$ cat src/rtl/pwm_deadtime_driver.sv
// Complementary high/low gate driver with break-before-make dead time, latched fault shutdown and pulse counter.
// Optional macro PWM_DT_GLITCH_FILTER_EN adds a two-cycle-agreement filter on the registered PWM input.
module pwm_deadtime_driver #(
  parameter int DT_WIDTH  = 8,
  parameter int CNT_WIDTH = 16
) (
  input  logic                 clk,
  input  logic                 rst_n,
  input  logic                 i_enable,
  input  logic                 i_pwm_in,
  input  logic [DT_WIDTH-1:0]  i_dead_cycles,
  input  logic                 i_fault_in,
  input  logic                 i_fault_clr,
  output logic                 o_out_hi,
  output logic                 o_out_lo,
  output logic                 o_fault_latched,
  output logic [CNT_WIDTH-1:0] o_pulse_count
);

  typedef enum logic [2:0] {
    IDLE,
    DT_TO_HI,
    HI_ON,
    DT_TO_LO,
    LO_ON,
    FAULT
  } state_t;

  state_t              r_state;
  state_t              w_next;
  logic [DT_WIDTH-1:0] r_dead_cnt;
  logic [DT_WIDTH-1:0] w_dead_next;
  logic                r_pwm_q;
  logic                r_fault_meta;
  logic                r_fault_s;
  logic                w_pwm;
  logic                w_cnt_clr;
  logic                w_cnt_inc;

  // fault_in is asynchronous, so it gets a two-flop synchroniser; pwm_in is already clk-synchronous
  always_ff @(posedge clk or negedge rst_n) begin
    if (!rst_n) begin
      r_pwm_q      <= 1'b0;
      r_fault_meta <= 1'b0;
      r_fault_s    <= 1'b0;
    end else begin
      r_pwm_q      <= i_pwm_in;
      r_fault_meta <= i_fault_in;
      r_fault_s    <= r_fault_meta;
    end
  end

`ifdef PWM_DT_GLITCH_FILTER_EN
  logic r_pwm_d;
  logic r_pwm_hold;

  // A new level is only believed once two consecutive samples of pwm_q agree on it
  assign w_pwm = (r_pwm_q == r_pwm_d) ? r_pwm_q : r_pwm_hold;

  always_ff @(posedge clk or negedge rst_n) begin
    if (!rst_n) begin
      r_pwm_d    <= 1'b0;
      r_pwm_hold <= 1'b0;
    end else begin
      r_pwm_d    <= r_pwm_q;
      r_pwm_hold <= w_pwm;
    end
  end
`else
  assign w_pwm = r_pwm_q;
`endif

  // Fault beats enable, enable beats normal sequencing; a reversal during dead time restarts the opposite dead time
  always_comb begin
    w_next      = r_state;
    w_dead_next = r_dead_cnt;
    w_cnt_clr   = 1'b0;
    if (r_fault_s) begin
      w_next = FAULT;
    end else if (r_state == FAULT) begin
      if (i_fault_clr) begin
        w_next    = IDLE;
        w_cnt_clr = 1'b1;
      end
    end else if (!i_enable) begin
      w_next = IDLE;
    end else begin
      case (r_state)
        IDLE: begin
          w_next      = w_pwm ? DT_TO_HI : DT_TO_LO;
          w_dead_next = i_dead_cycles;
        end
        DT_TO_HI: begin
          if (!w_pwm) begin
            w_next      = DT_TO_LO;
            w_dead_next = i_dead_cycles;
          end else if (r_dead_cnt == '0) begin
            w_next = HI_ON;
          end else begin
            w_dead_next = r_dead_cnt - DT_WIDTH'(1);
          end
        end
        DT_TO_LO: begin
          if (w_pwm) begin
            w_next      = DT_TO_HI;
            w_dead_next = i_dead_cycles;
          end else if (r_dead_cnt == '0) begin
            w_next = LO_ON;
          end else begin
            w_dead_next = r_dead_cnt - DT_WIDTH'(1);
          end
        end
        HI_ON: begin
          if (!w_pwm) begin
            w_next      = DT_TO_LO;
            w_dead_next = i_dead_cycles;
          end
        end
        LO_ON: begin
          if (w_pwm) begin
            w_next      = DT_TO_HI;
            w_dead_next = i_dead_cycles;
          end
        end
        default: w_next = IDLE;
      endcase
    end
  end

  assign w_cnt_inc = (w_next == HI_ON) && (r_state != HI_ON);

  // Gate outputs are decoded from the next state so they change on the same edge as the state
  always_ff @(posedge clk or negedge rst_n) begin
    if (!rst_n) begin
      r_state         <= IDLE;
      r_dead_cnt      <= '0;
      o_out_hi        <= 1'b0;
      o_out_lo        <= 1'b0;
      o_fault_latched <= 1'b0;
      o_pulse_count   <= '0;
    end else begin
      r_state         <= w_next;
      r_dead_cnt      <= w_dead_next;
      o_out_hi        <= (w_next == HI_ON);
      o_out_lo        <= (w_next == LO_ON);
      o_fault_latched <= (w_next == FAULT);
      if (w_cnt_clr) begin
        o_pulse_count <= '0;
      end else if (w_cnt_inc) begin
        o_pulse_count <= o_pulse_count + CNT_WIDTH'(1);
      end
    end
  end

endmodule

$ cat config.mk
export PLATFORM = asap7
export DESIGN_NAME = pwm_deadtime_driver
export DESIGN_NICKNAME = d
export VERILOG_FILES = /design/src/rtl/pwm_deadtime_driver.sv
export SDC_FILE = /design/constraint.sdc
export NUM_CORES = 1
export LEC_CHECK = 0
export BUFFER_PORTS_ARGS = -buffer_cell BUFx4_ASAP7_75t_R
export CAP_MARGIN = 20
export CORE_MARGIN = 1.2
export CORE_UTILIZATION = 30
export CORNER = BC
export CTS_CLUSTER_SIZE = 10
export DETAILED_ROUTE_END_ITERATION = 10
export PLACE_DENSITY_LB_ADDON = 0.08
export SYNTH_ARGS = -nofsm -noshare
export SYNTH_HDL_FRONTEND = slang
export SYNTH_SLANG_ARGS = --single-unit
export TNS_END_PERCENT = 100
$ cat constraint.sdc
# times in ps, capacitances in fF
create_clock -name clk -period 460 [get_ports clk]
set_input_delay 69 -clock clk [delete_from_list [all_inputs] [get_ports clk]]
set_output_delay 69 -clock clk [all_outputs]
set_load 5 [all_outputs]
After elaboration in Yosys (flattened, before gate mapping)
Cells that the tools add are included.
- flip-flop bits (word level): 33
- input bits: 14
- logic and storage cells: 53
- output and inout bits: 19
- bitwise gates (word level): 2
- $add $sub $neg: 2
- multiplexer cells: 23
- eq/ne operators: 11
- reductions and logical operators: 6
- operators by type and width (kind ; count):
    8-bit two-way mux ; 5
    8-bit case mux with 5 select lines ; 1
    16-bit two-way mux ; 2
    3-bit two-way mux ; 10
    16-bit by 1-bit adder with 16-bit output, second input constant ; 1
    3-bit case mux with 5 select lines ; 1
    3-bit == test, second input constant ; 4
    3-bit by 2-bit == test with 1-bit output, second input constant ; 3
    8-bit zero test ; 1
    8-bit by 1-bit subtractor with 8-bit output, second input constant ; 1
    6-bit AND reduction ; 1
    5-bit nonzero test ; 1
    2-bit inequality test, second input constant ; 2
    3-bit by 1-bit == test with 1-bit output, second input constant ; 1
    3-bit zero test ; 1
    1-bit two-way mux ; 3
    3-bit by 2-bit inequality test with 1-bit output, second input constant ; 1
    2-bit two-way mux ; 1
    1-bit inverter ; 2
    2-bit nonzero test ; 1
    1-bit logical AND ; 1

Longest topological paths before layout
Gate-level depths: netlist of run 1.
- depth after elaboration: 11
- mapped depth: 10

Least setup slack after synthesis of run 1
OpenSTA, ideal clock, no wires.
- path kind: register to register
- start point: reg o_pulse_count[0]
- end point: reg o_pulse_count[15]
- setup time: 15.3 ps
- arrival: 232.4 ps
- clock period less this slack: 247.7 ps
- setup slack: 212.3 ps
- cell stages (with the launch flop): 8
- cells stage by stage: DFFASRHQNx1 > OR3x2 > OR4x2 > OR2x6 > OR4x1 > OR3x1 > OR3x1 > AOI21x1
- longest elaborated chain between the ends: 3
- ends and longest elaborated chain (element ; RTL line ; RTL):
    start: declaration ; 17 ; output logic [CNT_WIDTH-1:0] o_pulse_count
    start signal: assignment ; 150 ; o_pulse_count <= o_pulse_count + CNT_WIDTH'(1);
    16-bit by 1-bit adder with 16-bit output ; 150 ;
    16-bit two-way mux ; 149 ; end else if (w_cnt_inc) begin
    16-bit two-way mux ; 147 ; if (w_cnt_clr) begin
No other way between the ends. The select of a mux whose other input is x is not followed.
A chain may end at the register's enable or synchronous reset.

Worst setup path in the final report of run 1
- start point: reg r_state[1]
- end point: reg o_pulse_count[7]
- longest elaborated chain between the ends: 9
- elaborated cells between the ends (all ways): 24
- classes of those cells: 7 x eq/ne; 14 x mux; 3 x reduce/logical
- ends and longest elaborated chain (element ; RTL line ; RTL):
    start: declaration ; 29 ; state_t r_state;
    start signal: assignment ; 142 ; r_state <= w_next;
    3-bit two-way mux, on equally long branches ; 107, 97 ;
    3-bit two-way mux, on equally long branches ; 104, 94 ;
    3-bit case mux with 5 select lines ; 88 ; case (r_state)
    3-bit two-way mux ; 85 ; end else if (!i_enable) begin
    3-bit two-way mux ; 80 ; end else if (r_state == FAULT) begin
    3-bit two-way mux ; 78 ; if (r_fault_s) begin
    3-bit by 2-bit == test with 1-bit output ; 130 ; assign w_cnt_inc = (w_next == HI_ON) && (r_state != HI_ON);
    1-bit logical AND ; 130 ;
    2-bit nonzero test (no source line) ; - ;
Parallel ways exist; a longest one is shown, timed or not.

==> results.toml, run 1 <==
[clock_network]
clock_latency_ps = 38
clkTransAtPathRegs_ps = 23
clockRootBuffer = "BUFx2"
postCtsHoldBufs = 0
cts_buffer_depth = 2
cts_htree_levels = 2
cts_tree = "done"
cts-resized-gates = 0
postCtsSetupBuffers = 0
clkSinkCount = 33
numCtsBuffers = 5

[floorplanning]
start_util = 0.308
die_y_um = 12.3
fp-row-count = 36
die_w_um = 12.3
core_area_um2 = 95.5
ioPinCount = 33
die-area_um2 = 151

[worst_setup_path]
worst_setup_path_end_kind = "register"
crit_arrival_ps = 322
critical_path_class = "reg -> reg"
start_kind = "register"
crit_required_ps = 496
crit_fanout = 11

[logic_synthesis]
ys_warn_count = 1
synth-compound-area-share = 0.248
synth_seq_area_share = 0.426
syn_area_per_cell_um2 = 0.143
synthArstFlopShare = 1.00
ys.flop_type = "DFFASRHQNx1"
synthXorXnorAreaFrac = 0.0164
synth_area_um2 = 29.4
synthSimpleGateAreaFrac = 0.230
synthCells = 206
yosysUniqueCellTypes = 37
synth-adder-area-share = 0
ys_ff_latch = 33
synth_comb_area_leader = "compound AO/OA/AOI/OAI gates"

[global_routing]
track_usage = 0.0496
first_global_vias = 1966
grt_max_degree = 34
grt_first_pass_wirelength_um = 967
gr-total-overflow = 0

[placed_design]
dpl_worst_slack_ps = 176
hpwl_um = 424
post-place-cells = 331
place_area_um2 = 35.2
gp_congestion = 0.527
portBuffers = 32

[drt]
vias_per_cell = 6.29
drt_first_iter_violations = 43
wl_m2_um = 244
ant_nets = 0
routedWlPerCell_um = 1.73
top_layer_used = "M5"
num_vias = 2134
drt-total-wl_um = 588
wl_m3_um = 285
wl_m4_um = 39
drc_errors = 0
firstDrtPassIters = 4

[timing]
final-hold-violation-count = 0
slew_violations = 0
setup_violations = 0
fin_crit_ps = 286
rsz0062_at_grt = "no"
whs_ps = 31.3
worst_slack_ps = 174
worst_clock_skew_ps = 2.92
max_freq_ghz = 3.49
period_share = 0.623
tightestPinTransition_ps = 117
slew_headroom = 0.633
finalSetupTns_ps = 0

[final_layout]
instances_no_fill = 339
fin_util = 0.378
postLayoutCellArea_um2 = 36.1
area_growth_pct = 22.9
fin_nets = 280
layout-drive-gt1-share = 0.296
diodes = 0
fill_cells = 513

[power]
fin_total_pwr_mw = 0.378
p_leak_nw = 17.5
power_density_mw_per_mm2 = 10500
ir_drop_mv = 1.85

[status]
status = "finished clean"

[run]
cap_viol_max_count = 0

[worst_hold_path]
hold_path_class = "reg -> reg"
==> layout by cell type (no fill, tap or decap) <==
master / instances
AOI22x1: 1
OR5x1: 1
OAI22x1: 3
OA21x2: 8
OR4x2: 6
AND2x2: 6
OR2x2: 3
AO32x1: 4
NAND2x1: 7
AO221x1: 3
AO31x2: 4
AND3x1: 17
AOI211x1: 2
NOR3x1: 1
TIEHIx1: 33
INVx1: 31
AO21x1: 15
AND5x2: 1
AOI21x1: 5
OR3x4: 2
OR3x2: 2
AND4x1: 2
NOR2x1: 11
BUFx12: 2
DFFASRHQNx1: 33
BUFx4: 32
OAI21x1: 7
OA211x2: 2
AO211x2: 1
OR3x1: 5
NAND3x1: 1
BUFx2: 6
AO22x1: 4
XOR2x2: 1
XNOR2x2: 2
OR4x1: 2
OR2x6: 1
==> cells by family after synthesis <==
family                    after synthesis
DFF                                    33
other                                   1
buffers and inverters                  42
xor gates and xnor gates                3
and+or+nand+nor                        68
AOI/OAI and AO/OA                      59
==> registers in the layout, indices dropped and copies added (netlist names) <==
register         flops
r_fault_meta         1
r_state              3
r_pwm_q              1
o_out_hi             1
o_out_lo             1
o_pulse_count       16
r_fault_s            1
o_fault_latched      1
r_dead_cnt           8
==> cells in the mapped netlist, types with 2 or more instances <==
master       count  share of area
AOI211x1         2          0.012
AO31x2           4          0.032
AND3x1          17          0.051
OR3x4            2         0.0089
OR4x1            2         0.0069
AO221x1          3          0.015
AND2x2           6          0.018
INVx1           31          0.046
BUFx3            4          0.012
NAND2x1          7          0.021
OA211x2          2         0.0079
OR4x2            6          0.024
OAI22x1          3          0.015
AO21x1          15          0.045
AND4x1           2         0.0069
NOR2x1          11          0.033
BUFx2            6          0.015
OR2x2            3         0.0089
OA21x2           8          0.028
AO32x1           4          0.016
AOI21x1          5          0.020
OR3x1            5          0.015
OR3x2            2         0.0069
AO22x1           4          0.018
XNOR2x2          2          0.011
DFFASRHQNx1     33           0.43
OAI21x1          7          0.028
==> layout make-up <==
class	instances	area, µm²	area share
Clock buffer	8	0.904	0.0250
Inverter	31	1.36	0.0375
Sequential cell	33	12.5	0.346
Multi-Input combinational cell	130	14.5	0.403
Tie cell	33	1.44	0.0400
Tap cell	72	2.10	0.0581
Timing Repair Buffer	32	3.27	0.0904
==> final timing paths <==
| path | startpoint | to | slack, ps | cells past startpoint |
|---|---|---|---|---|
| max in group asynchronous | rst_n | r_dead_cnt[5] | 403 | 1 |
| min in group asynchronous | rst_n | o_pulse_count[3] | 36 | 1 |
| hold / removal | r_fault_meta | r_fault_s | 31 | 1 |
| hold reg to reg | r_fault_meta | r_fault_s | 31 | 1 |
| setup reg to reg | r_state[1] | o_pulse_count[7] | 174 | 7 |
| setup / recovery | r_state[1] | o_pulse_count[7] | 174 | 7 |
==> report_power, final <==
| part | switching (mW) | internal (mW) | leakage (nW) |
|---|---|---|---|
| logic | 0.0817 | 0.0673 | 13.2 |
| registers | 0.0307 | 0.112 | 3.55 |
| clock network | 0.0393 | 0.0466 | 0.718 |
==> metal layers <==
layer  global-route usage  vias to the layer above
M7                      0                        -
M6                      0                        0
M5                 0.0150                        0
M4                 0.0183                       23
M3                 0.0959                       89
M2                  0.113                     1217
M1                      -                      805
==> worst max-delay path, stage by stage, from the launching register on <==
cell	delay, ps
DFFASRHQNx1	66
INVx1	21
OR3x1	31
NAND2x1	16
AO221x1	33
AOI211x1	65
AO21x1	33
OA21x2	17
No activity file was read; power rests on OpenSTA's default activity.
==> run 2, diff against run 1 <==
clock period = 245 ps   (was 460 ps; I/O delays follow)
==> run 2 against run 1 <==
Global-route usage about the same. Wire length increased by 0.85%. Sequential cell count unchanged. Final area increased by 4.4%. Clock-buffer cell count unchanged. Utilization increased by 1.6 points. Register-to-register slack got worse by 170 ps. Die area unchanged. First-iteration DRC count increased by 16%. Clock skew about the same. Final cell count increased by 6.5%. Critical path type unchanged. Highest routed layer unchanged.
==> results.toml, run 2 (synthesized netlist as in run 1, its figures left out) <==
[final_layout]
fin_nets = 302
instances_no_fill = 361
area_growth_pct = 28.3
largest_reg_flops = 16
regMostFlops = "o_pulse_count"
layout_common_cells = "33 x DFFASRHQNx1, 33 x TIEHIx1, 32 x BUFx4, 31 x INVx1, 20 x BUFx3"
fill_cells = 482
layout-drive-gt1-share = 0.349
postLayoutCellArea_um2 = 37.7
top_regs = "o_pulse_count (16), r_dead_cnt (8), r_state (3)"
diodes = 0

[worst_setup_path]
cpMaxStageDelayCell = "DFFASRHQNx1"
critical_path_class = "reg -> reg"
r2r-start = "o_pulse_count[1]"
worst_setup_path_end_kind = "register"
cpLargestDelayFamily = "simple AND/OR/NAND/NOR gates"
crit_required_ps = 270
path_common_cell = "OR3x1"
cp_cell_sequence = "OR3x2 > OR4x2 > OR2x6 > OR4x1 > OR3x1 > OR3x1 > AOI21x1"
start_kind = "register"
crit_fanout = 6
critPathBufInv = 0
slowest_delay_ps = 48
startpoint = "o_pulse_count[1]"
crit_arrival_ps = 262

[global_routing]
first_global_vias = 2019
grt_first_pass_wirelength_um = 965
grt_max_degree = 34
track_usage = 0.0500
gr-total-overflow = 0

[power]
ir_drop_mv = 3.92
p_leak_nw = 19.4
power_density_mw_per_mm2 = 18700
fin_total_pwr_mw = 0.706

[floorplanning]
die_y_um = 12.3
ioPinCount = 33
core_area_um2 = 95.5
fp-row-count = 36
start_util = 0.308
die_w_um = 12.3
die-area_um2 = 151

[timing]
worst_clock_skew_ps = 2.91
period_share = 0.969
final-hold-violation-count = 0
tightestPinTransition_ps = 82.2
finalSetupTns_ps = 0
max_freq_ghz = 4.21
slew_violations = 0
setup_violations = 0
fin_crit_ps = 237
rsz0062_at_grt = "no"
slew_headroom = 0.743

[placed_design]
post-place-cells = 351
place_area_um2 = 37.0
gp_congestion = 0.532
hpwl_um = 463
portBuffers = 32

[drt]
wl_m2_um = 230
drt-total-wl_um = 593
vias_per_cell = 5.85
wl_m3_um = 311
wl_m4_um = 30
drt_first_iter_violations = 50
num_vias = 2112
routedWlPerCell_um = 1.64
firstDrtPassIters = 2
drc_errors = 0
ant_nets = 0

[worst_hold_path]
hold_path_class = "in -> async"

[clock_network]
clock_latency_ps = 38
cts_htree_levels = 2
clkTransAtPathRegs_ps = 22
clockRootBuffer = "BUFx2"
postCtsSetupBuffers = 0
numCtsBuffers = 5
clkSinkCount = 33
cts_tree = "done"
cts_buffer_depth = 2

[run]
cap_viol_max_count = 0

[status]
status = "finished clean"
## run 2: cell types whose count changed in the layout (fill, tap and decap cells not counted)
| cell | previous run | this run |
|---|---|---|
| BUFx12 | 2 | 0 |
| BUFx3 | 0 | 20 |
| BUFx2 | 6 | 10 |
## run 2: metrics by stage
stage	worst slack, ps	hold slack (ps)	utilization
finish	7.67	6.95	0.395
global route	0.941	5.11	0.395
CTS	7.02	7.68	0.395
detailed placement	10.8	31.2	0.387
global placement	12.5	31.1	0.387
floorplan	0.0493	19.8	-
## run 2: timing repair
item                      in CTS  in global routing
resized for setup              0                  0
hold buffers                   2                  0
hold endpoints to repair       2                  0
## run 2: report_power, final
part	total [mW]	switching (mW)	internal [mW]
Sequential	0.242	0.0319	0.210
Clock	0.111	0.0680	0.0430
Combinational	0.353	0.187	0.165
Total	0.706	0.287	0.419
## run 2: path summary, 6_finish.rpt
path                                endpoint  slack, ps  cells after the start
hold / removal              o_pulse_count[0]          7                      1
max in group asynchronous         r_state[2]        220                      1
hold reg to reg                    r_fault_s         31                      1
setup reg to reg           o_pulse_count[15]          8                      7
min in group clk                r_fault_meta         12                      2
setup / recovery           o_pulse_count[15]          8                      7
## run 2: routing by layer
layer	up-vias	GRT usage	share of wire
M2	1176	0.103	0.39
M7	-	0	0
M4	23	0.0159	0.051
M1	849	-	-
M5	0	0.0169	0.034
M6	0	0	0
M3	64	0.106	0.52
## run 2: layout make-up
type	count	area, µm²	area share
Multi-Input combinational cell	130	14.5	0.386
Sequential cell	33	12.5	0.332
Timing Repair Buffer	54	5.16	0.137
Tap cell	72	2.10	0.0557
Tie cell	33	1.44	0.0383
Inverter	31	1.36	0.0360
Clock buffer	8	0.583	0.0155
==> run 3, diff against run 2 <==
CELL_PAD_IN_SITES_DETAIL_PLACEMENT = 1   (was unset)
CELL_PAD_IN_SITES_GLOBAL_PLACEMENT = 2   (was unset)
MAX_ROUTING_LAYER = M5   (was unset)
==> run 3 against run 2 <==
Total power increased by 3.8%. Sequential share of layout area down 0.47 points. Utilization rose by 0.56 points. Non-clock buffer count up 6. Largest cell class unchanged. First-iteration DRC count shrank 30%. Final area rose by 1.4%. Wire length is 9.6% higher. Via count grew 4.0%. Die area is the same.
==> results.toml, run 3 (synthesized netlist as in run 1, its figures left out) <==
[status]
status = "finished clean"

[worst_setup_path]
critical_path_class = "reg -> reg"
start_kind = "register"
reg2reg_slack_ps = 4
reg2regPathDepth = 7
crit_required_ps = 269
crit_fanout = 6
crit_path_end = "o_pulse_count[15]"
startpoint = "o_pulse_count[1]"
r2r-start = "o_pulse_count[1]"
worst_setup_path_end_kind = "register"
r2r_end = "o_pulse_count[15]"
crit_arrival_ps = 264

[clock_network]
clock_latency_ps = 38
cts_buffer_depth = 2
numCtsBuffers = 5
cts_htree_levels = 2
cts_tree = "done"
clkTransAtPathRegs_ps = 23
clockRootBuffer = "BUFx2"
clkSinkCount = 33

[drt]
num_vias = 2197
wl_m2_um = 301
drt-total-wl_um = 650
routedWlPerCell_um = 1.77
drc_errors = 0
vias_per_cell = 5.99
wl_m4_um = 26
ant_nets = 0
top_layer_used = "M5"
firstDrtPassIters = 4
wl_m3_um = 295
drt_first_iter_violations = 35

[global_routing]
gr-total-overflow = 0
grt_first_pass_wirelength_um = 1080
track_usage = 0.0717
first_global_vias = 2203
grt_max_degree = 34

[final_layout]
largest_reg_flops = 16
top_regs = "o_pulse_count (16), r_dead_cnt (8), r_state (3)"
instances_no_fill = 367
area_growth_pct = 30.1
fin_nets = 308
regMostFlops = "o_pulse_count"
postLayoutCellArea_um2 = 38.2
layout_common_cells = "33 x DFFASRHQNx1, 33 x TIEHIx1, 32 x BUFx4, 31 x INVx1, 26 x BUFx3"
diodes = 0
layout-drive-gt1-share = 0.366

[floorplanning]
core_area_um2 = 95.5
die-area_um2 = 151
die_y_um = 12.3
start_util = 0.308
ioPinCount = 33
die_w_um = 12.3
fp-row-count = 36

[power]
ir_drop_mv = 4.31
p_clk_frac = 0.153
p_comb_frac = 0.515
p_switching_mw = 0.296
seq_power_share = 0.332
p_int_mw = 0.436
power_density_mw_per_mm2 = 19200
p_leak_nw = 20.0
sw_frac_of_total = 0.404

[timing]
final-hold-violation-count = 0
slew_violations = 0
max_freq_ghz = 4.15
rsz0062_at_grt = "yes"
fin_crit_ps = 241
worst_clock_skew_ps = 3.92
finalSetupTns_ps = 0
period_share = 0.983
tightestPinTransition_ps = 77.0
setup_violations = 0
slew_headroom = 0.759

[run]
cap_viol_max_count = 0

[placed_design]
gp_congestion = 0.552
place_area_um2 = 37.2
hpwl_um = 495
post-place-cells = 354
portBuffers = 32

[worst_hold_path]
hold_path_class = "in -> async"
run 3: changes by cell type in the layout (fill, tap and decap cells not counted):
cell    delta
AO21x1     -1
AO21x2     +1
BUFx3      +6
run 3: timing repair:
action                                  CTS  global route
setup buffers                             2             1
pin swaps                                 0             2
hold endpoints to repair                  2             0
endpoints found under the setup margin    1             2
hold buffers                              2             0
resized for setup                         0             1
run 3: area by class of cell:
cell class	instances	area [µm²]
Timing Repair Buffer	60	5.69
Tie cell	33	1.44
Tap cell	72	2.10
Clock buffer	8	0.583
Fill cell	617	57.3
Inverter	31	1.36
Multi-Input combinational cell	130	14.6
Sequential cell	33	12.5
run 3: routing by layer:
| layer | up-vias | track usage |
|---|---|---|
| M1 | 861 | - |
| M2 | 1251 | 0.133 |
| M3 | 59 | 0.103 |
| M4 | 26 | 0.0154 |
| M5 | 0 | 0.0180 |
| M6 | 0 | - |
| M7 | - | - |
run 3: how the worst min path moves through the flow:
stage                            start               to  slack (ps)  cells past startpoint
final                            rst_n    r_dead_cnt[2]           7                      1
after global routing             rst_n    r_dead_cnt[2]           5                      1
after CTS                        rst_n    r_dead_cnt[2]           7                      1
after detailed placement  r_fault_meta        r_fault_s          32                      1
after global placement    r_fault_meta        r_fault_s          31                      1
after floorplan                  rst_n  o_fault_latched          20                      0
run 3: power by group through the flow:
stage                     Sequential [mW]  Combinational [mW]  Clock (mW)
final                               0.243               0.377       0.112
after global routing                0.247               0.397       0.122
after CTS                           0.244               0.380       0.116
after detailed placement            0.254               0.365           0
after global placement              0.254               0.364           0
after floorplan                     0.250               0.265           0
run 3: critical path: stages, from the launching register on:
cell	delay [ps]
DFFASRHQNx1	49
OR3x2	28
OR4x2	30
OR2x6	21
OR4x1	34
OR3x1	29
OR3x1	24
AOI21x1	9
run 3: through the flow:
| stage | hold slack (ps) | power (mW) | worst slack (ps) | util |
|---|---|---|---|---|
| CTS | 6.85 | 0.740 | 3.30 | 0.399 |
| floorplan | 19.8 | 0.515 | 0.0493 | - |
| finish | 7.45 | 0.733 | 4.27 | 0.400 |
| global route | 5.31 | 0.767 | -0.800 | 0.400 |
| detailed placement | 31.9 | 0.619 | 2.27 | 0.390 |
| global placement | 31.5 | 0.618 | 5.35 | 0.390 |
